`src/rtl/sqrt_frac.sv`:
```
// Fixed-point square root, dout = floor(sqrt(din * 4^FRAC_W)), BPC radix-2 digits per clock.
// Define SQRT_REM_EN to add the dout_rem port (din*4^FRAC_W - dout^2).
module sqrt_frac #(
    parameter int DIN_W  = 32,
    parameter int FRAC_W = 0,
    parameter int BPC    = 1,
    localparam int DOUT_W = (DIN_W + 1) / 2 + FRAC_W
) (
    input  logic              clk,
    input  logic              rst,
    input  logic [DIN_W-1:0]  din,
    input  logic              din_valid,
    output logic              din_ready,
    output logic [DOUT_W-1:0] dout,
    output logic              dout_valid,
    input  logic              dout_ready
`ifdef SQRT_REM_EN
    ,
    output logic [DOUT_W:0]   dout_rem
`endif
);

    localparam int N_ITER = (DOUT_W + BPC - 1) / BPC;
    // Q_W pads the root to a whole number of steps; extra top bits always resolve to 0.
    localparam int Q_W    = N_ITER * BPC;
    localparam int RAD_W  = 2 * Q_W;
    localparam int RM_W   = Q_W + 1;
    localparam int SH_W   = Q_W + 3;
    localparam int CNT_W  = $clog2(N_ITER + 1);

    typedef enum logic [1:0] {S_IDLE, S_CALC, S_DONE} state_t;

    state_t             r_state, w_next;
    logic               r_din_ready, r_dout_valid;
    logic [CNT_W-1:0]   r_cnt;
    logic [RAD_W-1:0]   r_rad;
    logic [Q_W-1:0]     r_q;
    logic [RM_W-1:0]    r_rem;
    logic [DOUT_W-1:0]  r_dout;

    logic [BPC:0][Q_W-1:0]    w_q;
    logic [BPC:0][RM_W-1:0]   w_r;
    logic [BPC-1:0][SH_W-1:0] w_sh, w_trial;

    // Restoring recurrence: bring down two radicand bits, try subtracting 4q+1.
    always_comb begin
        w_q[0]  = r_q;
        w_r[0]  = r_rem;
        w_sh    = '0;
        w_trial = '0;
        for (int k = 0; k < BPC; k++) begin
            w_sh[k]    = {w_r[k], r_rad[RAD_W-1-2*k -: 2]};
            w_trial[k] = SH_W'({w_q[k], 2'b01});
            if (w_sh[k] >= w_trial[k]) begin
                w_r[k+1] = RM_W'(w_sh[k] - w_trial[k]);
                w_q[k+1] = (w_q[k] << 1) | Q_W'(1);
            end else begin
                w_r[k+1] = RM_W'(w_sh[k]);
                w_q[k+1] = w_q[k] << 1;
            end
        end
    end

    always_ff @(posedge clk or posedge rst) begin
        if (rst) r_state <= S_IDLE;
        else     r_state <= w_next;
    end

    always_comb begin
        w_next = r_state;
        case (r_state)
            S_IDLE:  if (din_valid && r_din_ready) w_next = S_CALC;
            S_CALC:  if (r_cnt == CNT_W'(1))      w_next = S_DONE;
            S_DONE:  if (dout_ready)              w_next = S_IDLE;
            default: w_next = S_IDLE;
        endcase
    end

    always_ff @(posedge clk or posedge rst) begin
        if (rst) begin
            r_din_ready  <= 1'b0;
            r_dout_valid <= 1'b0;
            r_cnt        <= '0;
            r_rad        <= '0;
            r_q          <= '0;
            r_rem        <= '0;
            r_dout       <= '0;
        end else begin
            r_din_ready  <= (w_next == S_IDLE);
            r_dout_valid <= (w_next == S_DONE);
            case (r_state)
                S_IDLE: if (w_next == S_CALC) begin
                    r_rad <= RAD_W'(din) << (2 * FRAC_W);
                    r_q   <= '0;
                    r_rem <= '0;
                    r_cnt <= CNT_W'(N_ITER);
                end
                S_CALC: begin
                    r_rad <= r_rad << (2 * BPC);
                    r_q   <= w_q[BPC];
                    r_rem <= w_r[BPC];
                    r_cnt <= r_cnt - CNT_W'(1);
                    if (r_cnt == CNT_W'(1)) r_dout <= w_q[BPC][DOUT_W-1:0];
                end
                default: ;
            endcase
        end
    end

`ifdef SQRT_REM_EN
    logic [DOUT_W:0] r_dout_rem;

    always_ff @(posedge clk or posedge rst) begin
        if (rst)                                  r_dout_rem <= '0;
        else if (r_state == S_CALC && r_cnt == CNT_W'(1)) r_dout_rem <= w_r[BPC][DOUT_W:0];
    end

    assign dout_rem = r_dout_rem;
`endif

    assign din_ready  = r_din_ready;
    assign dout_valid = r_dout_valid;
    assign dout       = r_dout;

endmodule
```
`config.mk`:
```
export PLATFORM = asap7
export DESIGN_NAME = sqrt_frac
export DESIGN_NICKNAME = d
export VERILOG_FILES = /design/src/rtl/sqrt_frac.sv
export SDC_FILE = /design/constraint.sdc
export NUM_CORES = 1
export LEC_CHECK = 0
export BUFFER_PORTS_ARGS = -buffer_cell BUFx2_ASAP7_75t_R
export CORE_MARGIN = 1.5
export CORE_UTILIZATION = 42
export CORNER = BC
export DETAILED_ROUTE_END_ITERATION = 12
export GPL_TIMING_DRIVEN = 1
export PLACE_DENSITY = 0.62
export SYNTH_ARGS = -nofsm -noshare
export SYNTH_HDL_FRONTEND = slang
export SYNTH_SLANG_ARGS = --single-unit
```
`constraint.sdc`:
```
# times in ps, capacitances in fF
create_clock -name clk -period 640 [get_ports clk]
set_input_delay 32 -clock clk [delete_from_list [all_inputs] [get_ports clk]]
set_output_delay 32 -clock clk [all_outputs]
set_load 5 [all_outputs]
```
==> results of run 1 <==
[cells by family after synthesis]
kind of cell | count (synthesis) | share of synthesized area, %
adder cells (fa/ha/maj) | 11 | 1.890
AND/OR/NAND/NOR | 120 | 13.99
flip-flops | 89 | 42.04
XOR/XNOR | 31 | 6.268
other | 1 | 0.05451
AO/OA/AOI/OAI | 183 | 25.93
buffers and inverters | 131 | 9.829
[final cells by class]
class                           count  area share [%]
Clock buffer                       10           1.096
Clock inverter                      6           1.144
Sequential cell                    89           37.28
Timing Repair Buffer               76           6.154
Tap cell                          100           3.222
Tie cell                           89           4.302
Multi-Input combinational cell    345           42.63
Inverter                           85           4.173
[how the worst max path moves through the flow]
| stage | startpoint | to | slack, ps |
|---|---|---|---|
| finish | dout_valid | r_rem[13] | 238 |
| global route | r_state[0] | r_rem[13] | 213 |
| CTS | r_state[0] | r_rem[13] | 237 |
| detailed placement | r_state[0] | r_rem[13] | 240 |
| global placement | r_state[0] | r_rem[14] | 247 |
| floorplan | r_q[0] | r_rem[11] | 367 |
[state kept, by name, summed over array words and instances (netlist names)]
signal	flops
din_ready	1
dout	16
dout_valid	1
r_cnt	5
r_q	16
r_rad	32
r_rem	17
r_state	1
[per-stage QoR]
step	hold slack [ps]	util, %	setup slack [ps]	instance area, um^2	total power [mW]
after floorplan	34.92	-	366.7	84.10	1.403
after global placement	39.36	46.77	247.1	86.94	1.456
after detailed placement	39.69	46.77	240.2	86.94	1.467
after CTS	1.182	48.09	236.6	89.40	1.593
after global routing	0.05781	48.68	213.5	90.50	1.654
final	2.575	48.68	238.3	90.50	1.594
[worst min-delay path: stages]
cell and delay [ps]:
BUFx2 10, AO32x1 12, AO21x1 12
[placed cells by master (no fill, tap or decap), types with 19 or more instances in the layout]
master,n
DFFASRHQNx1,89
TIEHIx1,89
INVx1,82
BUFx2,75
AO21x1,60
AO32x1,43
OR3x1,34
OAI21x1,30
XNOR2x2,20
AND2x2,19
NAND2x1,19
[report_power, final]
group	total (mW)	internal, mW	switching (mW)
clock network	0.126	0.0437	0.0821
logic	1.01	0.511	0.501
registers	0.457	0.343	0.113
total	1.59	0.898	0.696
[routing by layer]
| layer | vias to the layer above | part of all wire (%) |
|---|---|---|
| M7 | - | 0 |
| M3 | 370 | 49 |
| M2 | 3345 | 39 |
| M6 | 0 | 0 |
| M1 | 2128 | - |
| M4 | 44 | 8.3 |
| M5 | 0 | 3.6 |
==> results.json, run 1 <==
{
  "cts_resized": 0,
  "grt_pass1_vias": 5173,
  "worstReg2RegEnd": "r_rem[13]",
  "hold_path.class": "input port to flip-flop",
  "firstDrtPassIters": 4,
  "cp_top_family": "simple AND/OR/NAND/NOR gates",
  "drv_cap": 0,
  "reg2reg_from": "dout_valid",
  "yosysWarnings": 1,
  "multi_input_area_um2": 38.58,
  "grt_pass1_wl_um": 2622,
  "crit_type": "flip-flop to flip-flop",
  "hold_viol_final": 0,
  "grt.busiest_layer": "M2",
  "numCtsBuffers": 9,
  "reg2regPathDepth": 4,
  "n_fill_cell": 985,
  "synth_top_area_share_pct": 42.04,
  "post_drt_wl_per_cell_um": 2.071,
  "io_buffers": 53,
  "track_usage_pct": 7.038,
  "clkTransAtPathRegs_ps": 22,
  "rows": 50,
  "ys_top_cells_by_count": "89 x DFFASRHQNx1, 83 x INVx1, 60 x AO21x1, 43 x AO32x1, 34 x OR3x1",
  "worst_setup_path_end_kind": "flip-flop",
  "leakage_nw": 41.90,
  "slowest_delay_ps": 128,
  "drt-m2-wl_um": 654,
  "avgSynthCellArea_um2": 0.1418,
  "cts_tree": "built",
  "syn_inst": 566,
  "crit_slowest_cell": "NOR2x1",
  "cts_hold_buffers": 6,
  "nets": 732,
  "gp_congestion": 0.5334,
  "crit_arrival_ps": 448,
  "placed_cells_incl_taps": 763,
  "pin_count": 54,
  "use_m4_pct": 1.662,
  "ys_types": 42,
  "synth_flop_cell": "DFFASRHQNx1",
  "slew_viol_final": 0,
  "ys_seq_area_share_pct": 42.04,
  "clock_sinks": 89,
  "cp.depth": 4,
  "seq_area_um2": 33.74,
  "route.m3.wl_um": 805,
  "ir_drop_mv": 3.582,
  "tightest_slew_ps": 235.8,
  "grt_start_max_net_pins": 64,
  "wirelength_um": 1657,
  "synth_area_um2": 80.25,
  "core_um2": 185.9,
  "cts.path.max_buffers": 2,
  "dp_hpwl_um": 1127,
  "holdPathEnd": "r_rad[24]",
  "drtIter0Drc": 184,
  "maxSlewHeadroom_pct": 26.30,
  "fin_skew_ps": 3.955,
  "route.m4.wl_um": 137,
  "worstHoldStart": "din[24]",
  "grt_use_m3_pct": 13.77,
  "area_growth_pct": 12.77,
  "die_h_um": 16.82,
  "cts_setup_buffers": 0,
  "rsz0062_at_grt": "no",
  "yosysMostFrequentCell": "DFFASRHQNx1",
  "cp_max_fo": 53,
  "critical_path.cell_chain": "AND2x2 > NOR2x1 > AO32x1 > AO21x1",
  "clock_latency_ps": 50,
  "die_area_um2": 283.0,
  "vias": 5887,
  "cellPowerDensity_nw_per_um2": 17610,
  "yosys.area.top_type": "DFFASRHQNx1",
  "grt_remaining_overflow": 0,
  "timing.setup.tns_ps": 0,
  "drive_above_1_share_pct": 27.71,
  "post-route-period-util_pct": 62.77,
  "max_freq_mhz": 2489,
  "synth-seq-cells": 89,
  "drc": 0,
  "cp.required_ps": 686,
  "period_needed_ps": 401.7,
  "cp_num_buf_inv": 0,
  "cts.htree.levels": 3,
  "crit_path_start_kind": "flip-flop",
  "synthTopCellsByArea": "DFFASRHQNx1 42%, AO21x1 6.5%, AO32x1 6.2%, INVx1 4.5%, OAI21x1 4.4%",
  "antenna_cells": 0,
  "finalSetupViolations": 0,
  "r2r_slack_ps": 238,
  "clock-root-buffer": "BUFx4",
  "min_path_cells": 3,
  "fp.dieW_um": 16.82,
  "vias_per_cell": 7.359,
  "start_util_pct": 43.17,
  "status": "finished clean",
  "final_antenna_net_count": 0,
  "async_flop_share_pct": 100.0,
  "stdcell_count": 800,
  "grt_util_m2_pct": 16.69
}
Power figures use the tool's default switching activity.
==> run 2, diff against run 1 <==
==> constraint.sdc (replaced) <==
# times in ps, capacitances in fF
create_clock -name clk -period 410 [get_ports clk]
set_input_delay 20.5 -clock clk [delete_from_list [all_inputs] [get_ports clk]]
set_output_delay 20.5 -clock clk [all_outputs]
set_load 5 [all_outputs]
==> results.json, run 2 (synthesis gave the netlist of run 1 again) <==
{
  "fp.dieW_um": 16.82,
  "drt-m2-wl_um": 681,
  "tightest_slew_ps": 130.1,
  "route.m4.wl_um": 149,
  "vias": 5927,
  "dp_hpwl_um": 1155,
  "timing.setup.tns_ps": 0,
  "die_area_um2": 283.0,
  "period_needed_ps": 309.8,
  "final_antenna_net_count": 0,
  "route.m3.wl_um": 809,
  "finalSetupViolations": 0,
  "slew_viol_final": 0,
  "grt_remaining_overflow": 0,
  "firstDrtPassIters": 4,
  "post_drt_wl_per_cell_um": 2.063,
  "layout_common_cells": "93 x BUFx2, 89 x DFFASRHQNx1, 89 x TIEHIx1, 82 x INVx1, 60 x AO21x1",
  "ir_drop_mv": 5.268,
  "pwr-share-seq_pct": 28.3,
  "mostFrequentLayoutCell": "BUFx2",
  "p_int_mw": 1.410,
  "fin_skew_ps": 3.875,
  "io_buffers": 53,
  "crit_type": "flip-flop to flip-flop",
  "grt_start_max_net_pins": 65,
  "switchingPower_mw": 1.095,
  "vias_per_cell": 7.193,
  "antenna_cells": 0,
  "drive_above_1_share_pct": 30.11,
  "min_path_cells": 4,
  "holdPathEnd": "r_rad[22]",
  "cts.path.max_buffers": 2,
  "top_register": "r_rad",
  "drtIter0Drc": 244,
  "setup_ws_ps": 100.2,
  "comb_power_share_pct": 63.6,
  "largest_reg_flops": 32,
  "seq_area_um2": 33.74,
  "hold_viol_final": 0,
  "drv_cap": 0,
  "maxSlewHeadroom_pct": 59.34,
  "crit_arrival_ps": 355,
  "drc": 0,
  "die_h_um": 16.82,
  "crit_path_start_kind": "flip-flop",
  "fin_area_um2": 92.45,
  "rows": 50,
  "cellPowerDensity_nw_per_um2": 27090,
  "status": "finished clean",
  "core_um2": 185.9,
  "worst_setup_path_end_kind": "flip-flop",
  "leakage_nw": 43.28,
  "hold_path.class": "input port to flip-flop",
  "p_sw_share_pct": 43.70,
  "clock_latency_ps": 50,
  "reg2regPathDepth": 9,
  "post-route-period-util_pct": 75.55,
  "clock_sinks": 89,
  "cts.htree.levels": 3,
  "clkPwrFrac_pct": 8.1,
  "reg_top3": "r_rad: 32 flops, r_rem: 17 flops",
  "multi_input_area_um2": 38.58,
  "cts_setup_buffers": 0,
  "stdcell_count": 824,
  "rsz0062_at_grt": "no",
  "cts_tree": "built",
  "cp.required_ps": 455,
  "gp_congestion": 0.5427,
  "worstReg2RegEnd": "r_rem[10]",
  "wirelength_um": 1700,
  "cp_max_fo": 25,
  "max_freq_mhz": 3228,
  "reg2reg_from": "r_q[0]",
  "fin_util_pct": 49.73,
  "clkTransAtPathRegs_ps": 23,
  "dpl_cell_area_um2": 87.44,
  "clock-root-buffer": "BUFx4",
  "start_util_pct": 43.17,
  "r2r_slack_ps": 100,
  "nets": 756,
  "worstHoldStart": "din[22]",
  "track_usage_pct": 7.260,
  "placed_cells_incl_taps": 768,
  "numCtsBuffers": 9,
  "grt_pass1_vias": 5509,
  "grt_pass1_wl_um": 2710,
  "n_fill_cell": 974,
  "dp_slack_ps": 113.2,
  "area_growth_pct": 15.21,
  "pin_count": 54
}
## run 2: cell count changes in the layout (fill, tap and decap cells not counted), sizes merged
cell	before	now
BUF	86	110
## run 2: area by class of cell
type,instances,area share [%]
multi-input cells,345,41.73
clock inverters,6,1.088
well taps,100,3.154
repair buffers,100,8.059
flip-flops and latches,89,36.49
tie cells,89,4.211
inverters,85,4.085
clock buffers,10,1.183
## run 2: stage by stage
step / hold WS (ps) / power (mW)
CTS: 1.288 / 2.506
detailed placement: 36.28 / 2.295
finish: 2.789 / 2.505
global placement: 36.24 / 2.277
floorplan: 23.42 / 2.190
global route: 0.9365 / 2.596
## run 2: power by group through the flow
stage / Clock, mW / Combinational [mW] / Sequential [mW]
2_1_floorplan: 0 / 1.56 / 0.631
3_3_place_gp: 0 / 1.56 / 0.715
3_5_place_dp: 0 / 1.58 / 0.719
4_1_cts: 0.206 / 1.59 / 0.709
5_1_grt: 0.215 / 1.66 / 0.721
6_report: 0.203 / 1.59 / 0.708
## run 2: worst max-delay path by stage
stage | startpoint | endpoint | slack (ps)
final | r_q[0] | r_rem[10] | 100
after floorplan | r_q[0] | r_rem[11] | 137
after CTS | r_q[0] | r_rem[7] | 109
after global placement | r_q[0] | r_rem[16] | 117
after detailed placement | r_q[0] | r_rem[7] | 113
after global routing | r_q[0] | r_rem[10] | 94
## run 2: per-layer routing
metal  global-route usage (%)  vias up  share of wire [%]
M3                      13.93      365                 48
M6                          0        0                  0
M1                          -     2175                  -
M7                          0        -                  0
M4                      1.994       50                8.8
M2                      17.37     3337                 40
M5                      2.161        0                3.5
## run 2: critical path: stages, from the launching register on
cell and delay [ps]:
DFFASRHQNx1 55, INVx1 26, FAx1 27, AO21x1 18
AO221x1 29, AND3x1 23, OA31x2 27, NOR2x2 32
OR3x1 32, AO32x1 21
## run 2: what timing repair did
action                    in CTS  in global routing
resized for setup              0                  0
hold endpoints to repair      58                  0
hold buffers                  40                  0
